$ cat src/rtl/adder_axi_master_if.sv
// adder_axi_master_if: AXI4-Lite bus between the adder sequencer and its slave, with 1-bit responses
interface adder_axi_master_if #(
    parameter int DATA_WIDTH = 32,
    parameter int ADDR_WIDTH = 8
);
    logic [ADDR_WIDTH-1:0]   awaddr;
    logic                    awvalid;
    logic                    awready;
    logic [DATA_WIDTH-1:0]   wdata;
    logic [DATA_WIDTH/8-1:0] wstrb;
    logic                    wvalid;
    logic                    wready;
    logic                    bresp;
    logic                    bvalid;
    logic                    bready;
    logic [ADDR_WIDTH-1:0]   araddr;
    logic                    arvalid;
    logic                    arready;
    logic [DATA_WIDTH-1:0]   rdata;
    logic                    rresp;
    logic                    rvalid;
    logic                    rready;

    modport master (
        output awaddr, awvalid, wdata, wstrb, wvalid, bready, araddr, arvalid, rready,
        input  awready, wready, bresp, bvalid, arready, rdata, rresp, rvalid
    );

    modport slave (
        input  awaddr, awvalid, wdata, wstrb, wvalid, bready, araddr, arvalid, rready,
        output awready, wready, bresp, bvalid, arready, rdata, rresp, rvalid
    );
endinterface

$ cat src/rtl/adder_axi_master.sv
// adder_axi_master: writes an operand pair to the adder slave over AXI4-Lite and reads the sum back
module adder_axi_master #(
    parameter int                    DATA_WIDTH     = 32,
    parameter int                    ADDR_WIDTH     = 8,
    parameter logic [ADDR_WIDTH-1:0] OPA_ADDR       = 'h0,
    parameter logic [ADDR_WIDTH-1:0] OPB_ADDR       = 'h4,
    parameter logic [ADDR_WIDTH-1:0] RES_ADDR       = 'h8,
    parameter int                    TIMEOUT_CYCLES = 255
) (
    input  logic                  m1_axi_aclk,
    input  logic                  m1_axi_aresetn,
    input  logic                  cmd_valid,
    output logic                  cmd_ready,
    input  logic [DATA_WIDTH-1:0] cmd_a,
    input  logic [DATA_WIDTH-1:0] cmd_b,
    output logic                  res_valid,
    input  logic                  res_ready,
    output logic [DATA_WIDTH-1:0] res_sum,
    output logic                  res_err,
    output logic                  res_timeout,
    adder_axi_master_if.master    m1_axi
);
    localparam logic [2:0] IDLE      = 3'd0;
    localparam logic [2:0] WR_A      = 3'd1;
    localparam logic [2:0] WR_A_RESP = 3'd2;
    localparam logic [2:0] WR_B      = 3'd3;
    localparam logic [2:0] WR_B_RESP = 3'd4;
    localparam logic [2:0] RD_ADDR   = 3'd5;
    localparam logic [2:0] RD_DATA   = 3'd6;
    localparam logic [2:0] DONE      = 3'd7;
    localparam logic [7:0] TMAX      = 8'(TIMEOUT_CYCLES - 1);

    logic [2:0]            state;
    logic [DATA_WIDTH-1:0] opb;
    logic [7:0]            tcnt;
    logic                  aw_done, w_done;
    logic                  aw_hs, w_hs, b_hs, ar_hs, r_hs;
    logic                  wr_state, wr_fin, busy, advance, expire;

    assign m1_axi.wstrb = '1;

    always_comb begin
        aw_hs    = m1_axi.awvalid & m1_axi.awready;
        w_hs     = m1_axi.wvalid & m1_axi.wready;
        b_hs     = m1_axi.bvalid & m1_axi.bready;
        ar_hs    = m1_axi.arvalid & m1_axi.arready;
        r_hs     = m1_axi.rvalid & m1_axi.rready;
        wr_state = state == WR_A || state == WR_B;
        wr_fin   = wr_state && (aw_done || aw_hs) && (w_done || w_hs);
        busy     = state != IDLE && state != DONE;
        advance  = wr_fin || b_hs || ar_hs || r_hs;
        // a handshake landing on the last allowed cycle still wins over the abort
        expire   = busy && !advance && tcnt == TMAX;
    end

    always_ff @(posedge m1_axi_aclk or negedge m1_axi_aresetn) begin
        if (!m1_axi_aresetn) begin
            state          <= IDLE;
            opb            <= '0;
            tcnt           <= '0;
            aw_done        <= 1'b0;
            w_done         <= 1'b0;
            cmd_ready      <= 1'b1;
            res_valid      <= 1'b0;
            res_sum        <= '0;
            res_err        <= 1'b0;
            res_timeout    <= 1'b0;
            m1_axi.awaddr  <= '0;
            m1_axi.awvalid <= 1'b0;
            m1_axi.wdata   <= '0;
            m1_axi.wvalid  <= 1'b0;
            m1_axi.bready  <= 1'b0;
            m1_axi.araddr  <= '0;
            m1_axi.arvalid <= 1'b0;
            m1_axi.rready  <= 1'b0;
        end else begin
            tcnt <= (advance || !busy) ? '0 : tcnt + 1'b1;
            if (expire) begin
                state          <= DONE;
                aw_done        <= 1'b0;
                w_done         <= 1'b0;
                m1_axi.awvalid <= 1'b0;
                m1_axi.wvalid  <= 1'b0;
                m1_axi.bready  <= 1'b0;
                m1_axi.arvalid <= 1'b0;
                m1_axi.rready  <= 1'b0;
                res_sum        <= '0;
                res_timeout    <= 1'b1;
                res_valid      <= 1'b1;
            end else begin
                case (state)
                    IDLE: if (cmd_valid && cmd_ready) begin
                        state          <= WR_A;
                        cmd_ready      <= 1'b0;
                        opb            <= cmd_b;
                        res_err        <= 1'b0;
                        res_timeout    <= 1'b0;
                        m1_axi.awaddr  <= OPA_ADDR;
                        m1_axi.wdata   <= cmd_a;
                        m1_axi.awvalid <= 1'b1;
                        m1_axi.wvalid  <= 1'b1;
                    end
                    WR_A, WR_B: begin
                        if (aw_hs) m1_axi.awvalid <= 1'b0;
                        if (w_hs) m1_axi.wvalid <= 1'b0;
                        aw_done <= !wr_fin && (aw_done || aw_hs);
                        w_done  <= !wr_fin && (w_done || w_hs);
                        if (wr_fin) begin
                            state         <= state == WR_A ? WR_A_RESP : WR_B_RESP;
                            m1_axi.bready <= 1'b1;
                        end
                    end
                    WR_A_RESP, WR_B_RESP: if (b_hs) begin
                        res_err       <= res_err | m1_axi.bresp;
                        m1_axi.bready <= 1'b0;
                        if (state == WR_A_RESP) begin
                            state          <= WR_B;
                            m1_axi.awaddr  <= OPB_ADDR;
                            m1_axi.wdata   <= opb;
                            m1_axi.awvalid <= 1'b1;
                            m1_axi.wvalid  <= 1'b1;
                        end else begin
                            state          <= RD_ADDR;
                            m1_axi.araddr  <= RES_ADDR;
                            m1_axi.arvalid <= 1'b1;
                        end
                    end
                    RD_ADDR: if (ar_hs) begin
                        state          <= RD_DATA;
                        m1_axi.arvalid <= 1'b0;
                        m1_axi.rready  <= 1'b1;
                    end
                    RD_DATA: if (r_hs) begin
                        state         <= DONE;
                        res_sum       <= m1_axi.rdata;
                        res_err       <= res_err | m1_axi.rresp;
                        m1_axi.rready <= 1'b0;
                        res_valid     <= 1'b1;
                    end
                    DONE: if (res_ready) begin
                        state     <= IDLE;
                        res_valid <= 1'b0;
                        cmd_ready <= 1'b1;
                    end
                    default: state <= IDLE;
                endcase
            end
        end
    end
endmodule

$ cat src/flat_wrapper.sv
// flat-port wrapper written by rule: the top's interface ports become plain ports
module adder_axi_master_flat 
#(
    parameter int                    DATA_WIDTH     = 32,
    parameter int                    ADDR_WIDTH     = 8,
    parameter logic [ADDR_WIDTH-1:0] OPA_ADDR       = 'h0,
    parameter logic [ADDR_WIDTH-1:0] OPB_ADDR       = 'h4,
    parameter logic [ADDR_WIDTH-1:0] RES_ADDR       = 'h8,
    parameter int                    TIMEOUT_CYCLES = 255
)
  (m1_axi_aclk, m1_axi_aresetn, cmd_valid, cmd_ready, cmd_a, cmd_b, res_valid, res_ready, res_sum, res_err, res_timeout, m1_axi_awaddr, m1_axi_awvalid, m1_axi_wdata, m1_axi_wstrb, m1_axi_wvalid, m1_axi_bready, m1_axi_araddr, m1_axi_arvalid, m1_axi_rready, m1_axi_awready, m1_axi_wready, m1_axi_bresp, m1_axi_bvalid, m1_axi_arready, m1_axi_rdata, m1_axi_rresp, m1_axi_rvalid);
  adder_axi_master_if #(.DATA_WIDTH(DATA_WIDTH), .ADDR_WIDTH(ADDR_WIDTH)) m1_axi_i ();
  input  logic m1_axi_aclk;
  input  logic m1_axi_aresetn;
  input  logic cmd_valid;
  output logic cmd_ready;
  input  logic [DATA_WIDTH-1:0] cmd_a;
  input  logic [DATA_WIDTH-1:0] cmd_b;
  output logic res_valid;
  input  logic res_ready;
  output logic [DATA_WIDTH-1:0] res_sum;
  output logic res_err;
  output logic res_timeout;
  output wire logic [$bits(m1_axi_i.awaddr)-1:0] m1_axi_awaddr;
  output wire logic [$bits(m1_axi_i.awvalid)-1:0] m1_axi_awvalid;
  output wire logic [$bits(m1_axi_i.wdata)-1:0] m1_axi_wdata;
  output wire logic [$bits(m1_axi_i.wstrb)-1:0] m1_axi_wstrb;
  output wire logic [$bits(m1_axi_i.wvalid)-1:0] m1_axi_wvalid;
  output wire logic [$bits(m1_axi_i.bready)-1:0] m1_axi_bready;
  output wire logic [$bits(m1_axi_i.araddr)-1:0] m1_axi_araddr;
  output wire logic [$bits(m1_axi_i.arvalid)-1:0] m1_axi_arvalid;
  output wire logic [$bits(m1_axi_i.rready)-1:0] m1_axi_rready;
  input wire logic [$bits(m1_axi_i.awready)-1:0] m1_axi_awready;
  input wire logic [$bits(m1_axi_i.wready)-1:0] m1_axi_wready;
  input wire logic [$bits(m1_axi_i.bresp)-1:0] m1_axi_bresp;
  input wire logic [$bits(m1_axi_i.bvalid)-1:0] m1_axi_bvalid;
  input wire logic [$bits(m1_axi_i.arready)-1:0] m1_axi_arready;
  input wire logic [$bits(m1_axi_i.rdata)-1:0] m1_axi_rdata;
  input wire logic [$bits(m1_axi_i.rresp)-1:0] m1_axi_rresp;
  input wire logic [$bits(m1_axi_i.rvalid)-1:0] m1_axi_rvalid;
  assign m1_axi_awaddr = m1_axi_i.awaddr;
  assign m1_axi_awvalid = m1_axi_i.awvalid;
  assign m1_axi_wdata = m1_axi_i.wdata;
  assign m1_axi_wstrb = m1_axi_i.wstrb;
  assign m1_axi_wvalid = m1_axi_i.wvalid;
  assign m1_axi_bready = m1_axi_i.bready;
  assign m1_axi_araddr = m1_axi_i.araddr;
  assign m1_axi_arvalid = m1_axi_i.arvalid;
  assign m1_axi_rready = m1_axi_i.rready;
  assign m1_axi_i.awready = m1_axi_awready;
  assign m1_axi_i.wready = m1_axi_wready;
  assign m1_axi_i.bresp = m1_axi_bresp;
  assign m1_axi_i.bvalid = m1_axi_bvalid;
  assign m1_axi_i.arready = m1_axi_arready;
  assign m1_axi_i.rdata = m1_axi_rdata;
  assign m1_axi_i.rresp = m1_axi_rresp;
  assign m1_axi_i.rvalid = m1_axi_rvalid;
  adder_axi_master #(.DATA_WIDTH(DATA_WIDTH), .ADDR_WIDTH(ADDR_WIDTH), .OPA_ADDR(OPA_ADDR), .OPB_ADDR(OPB_ADDR), .RES_ADDR(RES_ADDR), .TIMEOUT_CYCLES(TIMEOUT_CYCLES)) u_core (.m1_axi_aclk(m1_axi_aclk), .m1_axi_aresetn(m1_axi_aresetn), .cmd_valid(cmd_valid), .cmd_ready(cmd_ready), .cmd_a(cmd_a), .cmd_b(cmd_b), .res_valid(res_valid), .res_ready(res_ready), .res_sum(res_sum), .res_err(res_err), .res_timeout(res_timeout), .m1_axi(m1_axi_i));
endmodule
$ cat config.mk
export PLATFORM = asap7
export DESIGN_NAME = adder_axi_master_flat
export DESIGN_NICKNAME = d
export VERILOG_FILES = /design/src/rtl/adder_axi_master_if.sv /design/src/rtl/adder_axi_master.sv /design/src/flat_wrapper.sv
export SDC_FILE = /design/constraint.sdc
export NUM_CORES = 1
export LEC_CHECK = 0
export BUFFER_PORTS_ARGS = -buffer_cell BUFx4_ASAP7_75t_R
export CORE_MARGIN = 1.2
export CORE_UTILIZATION = 54
export CORNER = TC
export CTS_BUF_LIST = BUFx2_ASAP7_75t_R
export DETAILED_ROUTE_END_ITERATION = 7
export HOLD_SLACK_MARGIN = 2.0
export PLACE_DENSITY = 0.87
export SKIP_CTS_REPAIR_TIMING = 1
export SYNTH_ARGS = -nofsm -noshare
export SYNTH_HDL_FRONTEND = slang
export SYNTH_SLANG_ARGS = --single-unit
$ cat constraint.sdc
# times in ps, capacitances in fF
create_clock -name m1_axi_aclk -period 307 [get_ports m1_axi_aclk]
set_input_delay 61.4 -clock m1_axi_aclk [delete_from_list [all_inputs] [get_ports m1_axi_aclk]]
set_output_delay 61.4 -clock m1_axi_aclk [all_outputs]
set_load 5 [all_outputs]
Word-level counts from Yosys, hierarchy flattened:

Cells that the tools add are included.

* add/subtract/negate cells: 1
* equal/unequal tests: 24
* mux-type cells: 60
* bitwise gates (word level): 9
* reduce and logical (&&, ||, !) cells: 49

Operator list (number)
* $mux W32: 6
* $pmux W32 S2: 1
* $mux W8: 4
* $mux W1: 30
* $mux W3: 9
* $ne A3 B1 Y1 const B: 8
* $reduce_and A5 Y1: 4
* $pmux W3 S6: 1
* $reduce_bool A3 Y1: 6
* $pmux W8 S2: 1
* $reduce_bool A2 Y1: 7
* $eq A3 B3 Y1 const B: 4
* $reduce_and A3 Y1: 4
* $reduce_and A4 Y1: 3
* $pmux W1 S2: 5
* $pmux W1 S3: 3
* $add A8 B1 Y8 const B: 1
* $eq A8 B8 Y1 const B: 1
* $logic_and A1 B1 Y1: 8
* $ne A2 B1 Y1 const B: 4
* $logic_or A1 B1 Y1: 7
* $eq A3 B2 Y1 const B: 2
* $ne A3 B2 Y1 const B: 2
* $reduce_and A6 Y1: 1
* other kinds (11): 21

* flip-flop bits (word level): 127
* input bits: 107
* output and inout bits: 93
* logic and storage cells: 161

Depth between registers and ports, before layout:

Gate-level depths: netlist of the first run.

* depth in word-level cells: 12
* mapped depth: 8
* gate-level depth less buffers: 6

Worst setup path after synthesis of the first run:

Ideal clock, no wire load.

* path type: register -> register
* start point: register u_core.m1_axi.bready (netlist name)
* end point: register u_core.m1_axi.wdata[10] (netlist name)
* setup time: 25.8 ps
* arrival: 257.1 ps
* data required time: 281.2 ps
* slack: 24.1 ps
* stages on the path, launching flop included: 7
* buffers on the path: 1
* clock period less this slack: 282.9 ps
* path through: DFFASRHQNx1 -> INVx1 -> NAND2x1 -> AND2x2 -> OR4x1 -> BUFx2 -> AOI21x1

* word-level cells in the longest chain between the ends: 9
* elaborated cells between the ends (all ways): 10
* those cells by class: 1 x eq/ne; 2 x bitwise; 7 x reduce/logical

RTL lines
* $and A1 B1 Y1 *: RTL line adder_axi_master.sv:45 `b_hs = m1_axi.bvalid & m1_axi.bready;`
* $logic_or A1 B1 Y1 (3 in series): RTL line adder_axi_master.sv:51 `advance = wr_fin || b_hs || ar_hs || r_hs;`
* $logic_not A1 Y1: RTL line adder_axi_master.sv:53 `expire = busy && !advance && tcnt == TMAX;`
* $logic_and A1 B1 Y1 (2 in series): RTL line adder_axi_master.sv:53
* $not A1 Y1 (no line)
* $reduce_and A5 Y1 (no line) *

Mark *: on every way between the ends. The rest lies on a longest branch, timed or not.
A chain may end at the register's enable or synchronous reset.

Worst setup path in the final report of the first run:

* start point: register u_core.state[1]
* end point: register u_core.state[2]

* word-level cells in the longest chain between the ends: 12
* elaborated cells between the ends (all ways): 35
* those cells by class: 14 x eq/ne; 6 x mux; 15 x reduce/logical

RTL lines
* start, declared: RTL line adder_axi_master.sv:33 `logic [2:0] state;`
* start signal, assigned: RTL line adder_axi_master.sv:109 `state <= state == WR_A ? WR_A_RESP : WR_B_RESP;`
* $eq A3 B1 Y1 or $eq A3 B2 Y1 (tied branches): RTL line adder_axi_master.sv:48, adder_axi_master.sv:91, adder_axi_master.sv:109
* $logic_or A1 B1 Y1: RTL line adder_axi_master.sv:48 `wr_state = state == WR_A || state == WR_B;`
* $logic_and A1 B1 Y1 (2 in series): RTL line adder_axi_master.sv:49 `wr_fin = wr_state && (aw_done || aw_hs) && (w_done || w_hs);`
* $logic_or A1 B1 Y1 (3 in series): RTL line adder_axi_master.sv:51
* $logic_not A1 Y1: RTL line adder_axi_master.sv:53
* $logic_and A1 B1 Y1 (2 in series): RTL line adder_axi_master.sv:53
* $ne A3 B1 Y1 (no line) or $ne A3 B2 Y1 (tied branches)
* $reduce_and A6 Y1 (no line)

Several ways; a longest one is shown, not always the timed one. The select of a mux whose other input is x is not followed.

==> results.sh, run 1 <==
export IMPL_grt_overflow=0
export IMPL_finalWeightedCongestion=0.611
export IMPL_ff2ff_path_depth=7
export IMPL_initial_core_util=0.553
export IMPL_first_global_vias=6156
export IMPL_chipHeight_um=15.0
export IMPL_fin_nets=1040
export IMPL_reg2reg_to="u_core.state[2]"
export IMPL_cts_root_buf="BUFx2"
export IMPL_hold_ws_ps=10.9
export IMPL_worstPathArrival_ps=370
export IMPL_max_freq_ghz=3.29
export IMPL_io_buffers=181
export IMPL_cts_htree_levels=4
export IMPL_drtPass1Iterations=4
export IMPL_layout_worst_path_cycle_share=0.990
export IMPL_syn_inst=583
export IMPL_grtUsagem2=0.231
export IMPL_synth_seq_cells=120
export IMPL_finalCoreUtilization=0.751
export IMPL_critPathLaunchType="register"
export IMPL_dpl_cell_area_um2=112
export IMPL_final_cell_mix="BUFx4, TIEHIx1, DFFASRHQNx1"
export IMPL_ys_seq_area_frac=0.527
export IMPL_synth_ff_type="DFFASRHQNx1"
export IMPL_grt_util_m3=0.201
export IMPL_antenna_cells=0
export IMPL_clk_latency_ps=80
export IMPL_routedWlPerCell_um=1.92
export IMPL_maxCapViolCount=0
export IMPL_outcome="completed"
export IMPL_via_count=6668
export IMPL_ios=200
export IMPL_grt_busiest_layer="M2"
export IMPL_area_delta_synth_final_pct=35.8
export IMPL_rows=46
export IMPL_cts_buffer_depth=2
export IMPL_instances_no_fill=1038
export IMPL_power_density_mw_per_mm2=22100
export IMPL_layout_commonest_cell="BUFx4"
export IMPL_drt_total_wl_um=1990
export IMPL_required_ps=373
export IMPL_cts_tree="done"
export IMPL_grt_use_total=0.104
export IMPL_async_flop_share=1.00
export IMPL_dp_cells=966
export IMPL_synth_distinct_cells=33
export IMPL_rr_startpoint="u_core.state[1]"
export IMPL_drc=0
export IMPL_rsz0062_at_grt="true"
export IMPL_cts_buffers=17
export IMPL_grt_max_degree=50
export IMPL_fin_skew_ps=6.75
export IMPL_grt_first_pass_wirelength_um=3040
export IMPL_avgViaCountPerCell=6.42
export IMPL_final_area_um2=117
export IMPL_tightest_slew_ps=135
export IMPL_fp_dieArea_um2=226
export IMPL_crit_fanout=6
export IMPL_r2r_slack_ps=3
export IMPL_first_iter_violations=179
export IMPL_grt_use_m4=0.0393
export IMPL_die_w_um=15.0
export IMPL_relSlewSlack=0.577
export IMPL_cts_sinks=120
export IMPL_drive_above_1_share=0.407
export IMPL_core_um2=156
export IMPL_slew_viol_final=0
export IMPL_synth_cell_area_um2=86.4
export IMPL_hpwl_um=1530
export IMPL_final_antenna_net_count=0
export IMPL_synth_avg_cell_area_um2=0.148
export IMPL_leakage_nw=85.9
export IMPL_min_period_ps=304
export IMPL_hold_viol_final=0
export IMPL_yosysWarnings=1
export IMPL_ir_drop_mv=6.12
export IMPL_critPathCaptureType="register"
export IMPL_worstSetupPathType="reg -> reg"
export IMPL_clk_pin_slew_ps=30
export IMPL_hold_path_class="in -> async"
export IMPL_setup_violations=0
-- area by class of cell --
| class | instances | area, um2 |
|---|---|---|
| Inverter | 88 | 3.86 |
| Clock buffer | 20 | 1.46 |
| Fill cell | 744 | 38.9 |
| Tie cell | 138 | 6.04 |
| Tap cell | 92 | 2.68 |
| Timing Repair Buffer | 246 | 24.3 |
| Multi-Input combinational cell | 322 | 32.7 |
| Sequential cell | 120 | 45.5 |
| Clock inverter | 12 | 0.787 |
-- cell families (layout without fill, tap and decap cells) --
group | after synthesis | count (layout) | share of synthesized area
flip-flops | 120 | 120 | 0.527
other | 2 | 138 | 0.00101
AND/OR/NAND/NOR | 157 | 157 | 0.168
XOR/XNOR | 4 | 4 | 0.00743
buffers and inverters | 139 | 366 | 0.0949
AO/OA/AOI/OAI | 161 | 161 | 0.202
-- Yosys cell counts, types with 6 or more instances --
master / n / share of area
AND2x2: 6 / 0.0061
AND3x1: 14 / 0.014
AO21x1: 39 / 0.040
AOI21x1: 32 / 0.043
BUFx2: 37 / 0.031
DFFASRHQNx1: 120 / 0.53
INVx1: 87 / 0.044
NAND2x1: 79 / 0.080
NOR2x1: 33 / 0.033
OA211x2: 68 / 0.092
OA21x2: 14 / 0.017
OR3x1: 6 / 0.0061
OR4x1: 7 / 0.0083
-- how the worst max path moves through the flow --
stage | startpoint | endpoint | slack [ps] | cells past startpoint
3_5_place_dp | u_core.state[1] | u_core.state[2] | 7 | 7
6_report | u_core.state[1] | u_core.state[2] | 3 | 7
2_1_floorplan | u_core.m1_axi.bready | u_core.m1_axi.wdata[10] | 24 | 6
4_1_cts | u_core.state[1] | u_core.res_sum[5] | 0.8 | 6
3_3_place_gp | u_core.state[1] | u_core.state[2] | 16 | 7
5_1_grt | u_core.state[1] | u_core.state[2] | -4 | 7
-- routing by layer --
layer / vias to the layer above / routed length (um)
M7: - / 0
M1: 2458 / -
M6: 0 / 0
M4: 123 / 236
M5: 0 / 100
M3: 555 / 985
M2: 3532 / 667
-- report_power, final --
part	internal (mW)	switching [mW]
clock network	0.0768	0.168
logic	0.675	0.755
registers	0.763	0.156
-- registers in the layout, indices dropped and copies added, names as in the netlist, 3 cells and up --
register             flops
u_core.state             3
u_core.opb              32
u_core.res_sum          32
u_core.tcnt              8
u_core.m1_axi.wdata     32
-- per-stage QoR --
step	power (mW)	setup WS, ps	TNS [ps]
after floorplan	1.95	24.1	0
after global placement	2.30	15.9	0
after detailed placement	2.33	7.10	0
after CTS	2.57	0.786	0
after global routing	2.68	-4.32	-4.32
final	2.59	3.04	0
-- worst max-delay path, cell delays in order (launching register included) --
cell and delay [ps]:
DFFASRHQNx1 80, BUFx3 32, NOR2x1 13, OA211x2 39
OR2x2 29, OR4x1 46, OA211x2 40, NOR2x2 10
Note: power is estimated with default switching activity, not from simulation.
==> run 2, diff against run 1 <==
--- a/config.mk
+++ b/config.mk
@@ -5,14 +5,15 @@
 export SDC_FILE = /design/constraint.sdc
 export NUM_CORES = 1
 export LEC_CHECK = 0
+export ABC_AREA = 1
 export BUFFER_PORTS_ARGS = -buffer_cell BUFx4_ASAP7_75t_R
 export CORE_MARGIN = 1.2
-export CORE_UTILIZATION = 54
+export CORE_UTILIZATION = 55
 export CORNER = TC
 export CTS_BUF_LIST = BUFx2_ASAP7_75t_R
 export DETAILED_ROUTE_END_ITERATION = 7
 export HOLD_SLACK_MARGIN = 2.0
-export PLACE_DENSITY = 0.87
+export PLACE_DENSITY = 0.88
 export SKIP_CTS_REPAIR_TIMING = 1
 export SYNTH_ARGS = -nofsm -noshare
 export SYNTH_HDL_FRONTEND = slang
==> run 2 against run 1 <==
  * The flow now finishes with violations (negative setup slack)
  * Area after synthesis rose by 1.2%
  * Non-clock buffer count rose by 47
  * First-iteration DRC count fell by 24%
  * Die area fell by 0.57%
  * Clock power rose by 11%
  * Critical path type unchanged
  * Largest power group unchanged
  * Highest routed layer unchanged
==> results.sh, run 2 <==
export IMPL_fp_dieArea_um2=225
export IMPL_setup_violations=35
export IMPL_synth_cell_area_um2=87.4
export IMPL_drc=0
export IMPL_via_count=6781
export IMPL_chipHeight_um=15.0
export IMPL_synth_seq_cells=120
export IMPL_finalCoreUtilization=0.798
export IMPL_ys_seq_area_frac=0.521
export IMPL_rr_startpoint="u_core.state[1]"
export IMPL_rsz0062_at_grt="true"
export IMPL_hold_path_class="in -> async"
export IMPL_clkPwrFrac=0.093
export IMPL_area_delta_synth_final_pct=42.0
export IMPL_relSlewSlack=0.545
export IMPL_clk_latency_ps=84
export IMPL_cts_tree="done"
export IMPL_final_cell_mix="BUFx4, TIEHIx1, DFFASRHQNx1"
export IMPL_cts_buffer_depth=2
export IMPL_initial_core_util=0.562
export IMPL_io_buffers=181
export IMPL_min_period_ps=316
export IMPL_grt_first_pass_wirelength_um=2990
export IMPL_syn_inst=610
export IMPL_ys_top_cells_by_count="DFFASRHQNx1, INVx1, NOR2x1"
export IMPL_synth_top_cell_by_area="DFFASRHQNx1"
export IMPL_grt_use_total=0.103
export IMPL_worstSetupPathType="reg -> reg"
export IMPL_yosysWarnings=1
export IMPL_drtPass1Iterations=4
export IMPL_outcome="finished with violations"
export IMPL_drt_total_wl_um=2070
export IMPL_drive_above_1_share=0.398
export IMPL_first_global_vias=6124
export IMPL_grt_max_degree=67
export IMPL_dpl_cell_area_um2=114
export IMPL_avgViaCountPerCell=6.09
export IMPL_synth_ff_type="DFFASRHQNx1"
export IMPL_violations="negative setup slack"
export IMPL_slew_viol_final=0
export IMPL_required_ps=371
export IMPL_cts_htree_levels=4
export IMPL_switching_power_mw=1.26
export IMPL_final_area_um2=124
export IMPL_first_iter_violations=136
export IMPL_cts_root_buf="BUFx2"
export IMPL_ff2ff_path_depth=11
export IMPL_synth_avg_cell_area_um2=0.143
export IMPL_layout_worst_path_cycle_share=1.03
export IMPL_hold_viol_final=0
export IMPL_die_w_um=15.0
export IMPL_cts_sinks=120
export IMPL_power_density_mw_per_mm2=23500
export IMPL_r2r_slack_ps=-9
export IMPL_antenna_cells=0
export IMPL_power_switching_share=0.431
export IMPL_grt_overflow=0
export IMPL_layout_commonest_cell="BUFx4"
export IMPL_p_comb_frac=0.602
export IMPL_crit_path_start="u_core.state[1]"
export IMPL_largestRegisters="u_core.m1_axi.wdata: 32 flops, u_core.opb: 32 flops, u_core.res_sum: 32 flops"
export IMPL_yosysTopAreaCellShare=0.521
export IMPL_fin_skew_ps=8.20
export IMPL_clk_pin_slew_ps=39
export IMPL_fin_nets=1115
export IMPL_leakage_nw=90.0
export IMPL_reg2reg_to="u_core.res_sum[20]"
export IMPL_seq_power_share=0.304
export IMPL_ir_drop_mv=8.00
export IMPL_synth_distinct_cells=32
export IMPL_max_freq_ghz=3.17
export IMPL_rows=46
export IMPL_hold_ws_ps=8.86
export IMPL_instances_no_fill=1113
export IMPL_worstPathArrival_ps=380
export IMPL_synth_most_common_cell="DFFASRHQNx1"
export IMPL_synth_area_leaders="DFFASRHQNx1, NOR2x1, AO21x1"
export IMPL_core_um2=156
export IMPL_hpwl_um=1440
export IMPL_tightest_slew_ps=146
export IMPL_routedWlPerCell_um=1.86
export IMPL_dp_cells=1003
export IMPL_p_int_mw=1.66
export IMPL_finalWeightedCongestion=0.581
export IMPL_final_antenna_net_count=0
export IMPL_layout_setup_ws_ps=-8.75
export IMPL_ios=200
export IMPL_total_power_mw=2.92
export IMPL_cts_buffers=17
export IMPL_async_flop_share=1.00
export IMPL_crit_fanout=12
export IMPL_maxCapViolCount=0
export IMPL_critPathCaptureType="register"
export IMPL_critPathLaunchType="register"
export IMPL_place_ws_ps=-5.44
export IMPL_tns_ps=-187
run 2: how the worst max path moves through the flow:
stage                              endpoint  slack, ps
finish                   u_core.res_sum[20]         -9
CTS                 u_core.m1_axi.wdata[27]        -13
global placement    u_core.m1_axi.wdata[26]          3
global route             u_core.res_sum[20]        -17
floorplan             u_core.m1_axi.awvalid         11
detailed placement  u_core.m1_axi.wdata[27]         -5
run 2: cell families after synthesis:
family                 share of synthesized area
AO/OA/AOI/OAI                              0.192
buffers and inverters                      0.100
AND/OR/NAND/NOR                            0.186
flip-flops                                 0.521
other                                    0.00100
run 2: power groups by stage:
stage	logic [mW]	clock network, mW	registers, mW
after floorplan	1.24	0	0.875
after global placement	1.61	0	0.892
after detailed placement	1.63	0	0.895
after CTS	1.63	0.275	0.879
after global routing	1.83	0.291	0.899
final	1.76	0.273	0.888
run 2: worst max-delay path, stage by stage, from the launching register on:
cell and delay [ps]:
DFFASRHQNx1 81, BUFx6f 28, NOR2x2 13, NAND2x2 11
NAND2x1 16, NOR2x2 16, BUFx3 23, AND2x4 19
AO21x1 22, INVx2 15, BUFx6f 24, AO22x1 25
run 2: routing by layer:
metal | track usage | wire length [um] | vias up
M7 | 0 | 0 | -
M6 | 0 | 0 | 0
M5 | 0.0567 | 137 | 0
M4 | 0.0336 | 211 | 163
M3 | 0.204 | 1090 | 497
M2 | 0.213 | 637 | 3550
M1 | - | - | 2571
run 2: cell type report:
type	count	area [um2]
clock buffer	17	1.24
clock inverter	15	1.27
fill	698	31.5
inverter	102	4.58
multi-input combinational	336	34.0
sequential	120	45.5
tap	92	2.68
tie	138	6.04
timing repair buffer	293	28.8
==> run 3, diff against run 2 <==
--- a/config.mk
+++ b/config.mk
@@ -13,7 +13,7 @@
 export CTS_BUF_LIST = BUFx2_ASAP7_75t_R
 export DETAILED_ROUTE_END_ITERATION = 7
 export HOLD_SLACK_MARGIN = 2.0
-export PLACE_DENSITY = 0.88
+export PLACE_DENSITY = 0.92
 export SKIP_CTS_REPAIR_TIMING = 1
 export SYNTH_ARGS = -nofsm -noshare
 export SYNTH_HDL_FRONTEND = slang
==> run 3 against run 2 <==
  * The run still ends with negative setup slack unresolved
  * Final cell count increased by 0.54%
  * Routed wire length is 2.1% higher
  * Core utilization is essentially flat
  * Flip-flop and latch count is the same
  * First-iteration DRC count is 30% lower
  * Critical path type unchanged
  * Critical endpoint is now u_core.res_sum[1]
==> results.sh, run 3 (synthesis gave the netlist of run 2 again) <==
export IMPL_chipHeight_um=15.0
export IMPL_initial_core_util=0.562
export IMPL_dp_cells=1008
export IMPL_area_delta_synth_final_pct=42.1
export IMPL_grt_first_pass_wirelength_um=3020
export IMPL_worstSetupPathType="reg -> reg"
export IMPL_wl_m4_um=200
export IMPL_cts_root_buf="BUFx2"
export IMPL_hold_ws_ps=14.4
export IMPL_ir_drop_mv=7.43
export IMPL_routedWlPerCell_um=1.89
export IMPL_leakage_nw=91.2
export IMPL_layout_commonest_cell="BUFx4"
export IMPL_fin_skew_ps=7.27
export IMPL_rsz0062_at_grt="true"
export IMPL_rows=46
export IMPL_violations="negative setup slack"
export IMPL_final_antenna_net_count=0
export IMPL_final_cell_mix="BUFx4, TIEHIx1, DFFASRHQNx1"
export IMPL_clk_pin_slew_ps=36
export IMPL_io_buffers=181
export IMPL_via_count=6828
export IMPL_max_freq_ghz=3.11
export IMPL_crit_fanout=6
export IMPL_drtPass1Iterations=4
export IMPL_hold_path_class="in -> reg"
export IMPL_required_ps=368
export IMPL_first_global_vias=6171
export IMPL_m2Wirelength_um=632
export IMPL_route_m3_wl_um=1100
export IMPL_die_w_um=15.0
export IMPL_hpwl_um=1500
export IMPL_cts_htree_levels=4
export IMPL_cts_tree="done"
export IMPL_layout_worst_path_cycle_share=1.05
export IMPL_slew_viol_final=0
export IMPL_relSlewSlack=0.546
export IMPL_first_iter_violations=95
export IMPL_cts_buffers=17
export IMPL_worstPathArrival_ps=383
export IMPL_min_period_ps=322
export IMPL_drive_above_1_share=0.403
export IMPL_fin_nets=1121
export IMPL_outcome="finished with violations"
export IMPL_grt_overflow=0
export IMPL_clk_latency_ps=82
export IMPL_cts_sinks=120
export IMPL_grt_use_total=0.105
export IMPL_ios=200
export IMPL_fp_dieArea_um2=225
export IMPL_core_um2=156
export IMPL_hold_viol_final=0
export IMPL_tightest_slew_ps=145
export IMPL_critPathLaunchType="register"
export IMPL_largestRegisters="u_core.m1_axi.wdata: 32 flops, u_core.opb: 32 flops, u_core.res_sum: 32 flops"
export IMPL_avgViaCountPerCell=6.10
export IMPL_finalWeightedCongestion=0.573
export IMPL_antenna_cells=0
export IMPL_power_density_mw_per_mm2=23200
export IMPL_cts_buffer_depth=2
export IMPL_setup_violations=35
export IMPL_drt_total_wl_um=2110
export IMPL_drc=0
export IMPL_critPathCaptureType="register"
export IMPL_place_ws_ps=-6.67
export IMPL_instances_no_fill=1119
export IMPL_maxCapViolCount=0
export IMPL_grt_max_degree=57
export IMPL_layout_setup_ws_ps=-15.0
-- run 3: cell types whose count changed in the layout (fill, tap and decap cells not counted), moves of 3 or more --
| cell | delta |
|---|---|
| AO22x1 | -12 |
| BUFx6f | +5 |
| NOR2x1 | +12 |
| NOR2x2 | -12 |
| AO22x2 | +12 |
| INVx4 | -3 |
-- run 3: layout make-up --
class | instances | area, um2
sequential | 120 | 45.5
multi-input combinational | 336 | 33.8
fill | 620 | 31.4
timing repair buffer | 299 | 29.2
tie | 138 | 6.04
inverter | 102 | 4.58
tap | 92 | 2.68
clock buffer | 19 | 1.39
clock inverter | 13 | 1.01
-- run 3: per-stage QoR --
stage | setup TNS (ps) | util | area, um2 | power (mW)
final | -248 | 0.798 | 124 | 2.89
after global routing | -472 | 0.798 | 124 | 2.98
after CTS | -255 | 0.751 | 117 | 2.78
after detailed placement | -21.2 | 0.736 | 114 | 2.53
after global placement | 0 | 0.736 | 114 | 2.50
after floorplan | 0 | - | 93.3 | 2.11
-- run 3: where the power goes --
part / internal [mW] / switching, mW
clock: 0.0789 / 0.184
sequential: 0.745 / 0.138
combinational: 0.827 / 0.911
-- run 3: worst paths after layout --
check                                          endpoint  slack, ps               startpoint  cells past startpoint
worst max-delay path                  u_core.res_sum[1]        -15          u_core.state[2]                     10
worst min-delay path                   u_core.res_valid         14                res_ready                      4
worst max register to register        u_core.res_sum[1]        -15          u_core.state[2]                     10
worst min register to register  u_core.m1_axi.araddr[3]         56  u_core.m1_axi.araddr[3]                      1
max in group asynchronous            u_core.res_sum[15]        184           m1_axi_aresetn                      3
min in group asynchronous            u_core.res_sum[22]         17           m1_axi_aresetn                      2
-- run 3: worst max-delay path, stage by stage, from the launching register on --
cell and delay (ps):
DFFASRHQNx1 86, BUFx3 32, NAND3x2 12, NAND2x1 17, NOR2x2 18, BUFx6f 21, AND2x4 18, AO21x1 25
INVx3 20, BUFx6f 23, AO22x1 27
-- run 3: metal layers --
| layer | track usage | vias up | share of wire |
|---|---|---|---|
| M7 | 0 | - | 0 |
| M6 | 0 | 0 | 0 |
| M1 | - | 2582 | - |
| M5 | 0.0647 | 0 | 0.086 |
| M4 | 0.0298 | 165 | 0.095 |
| M3 | 0.210 | 513 | 0.52 |
| M2 | 0.211 | 3568 | 0.30 |
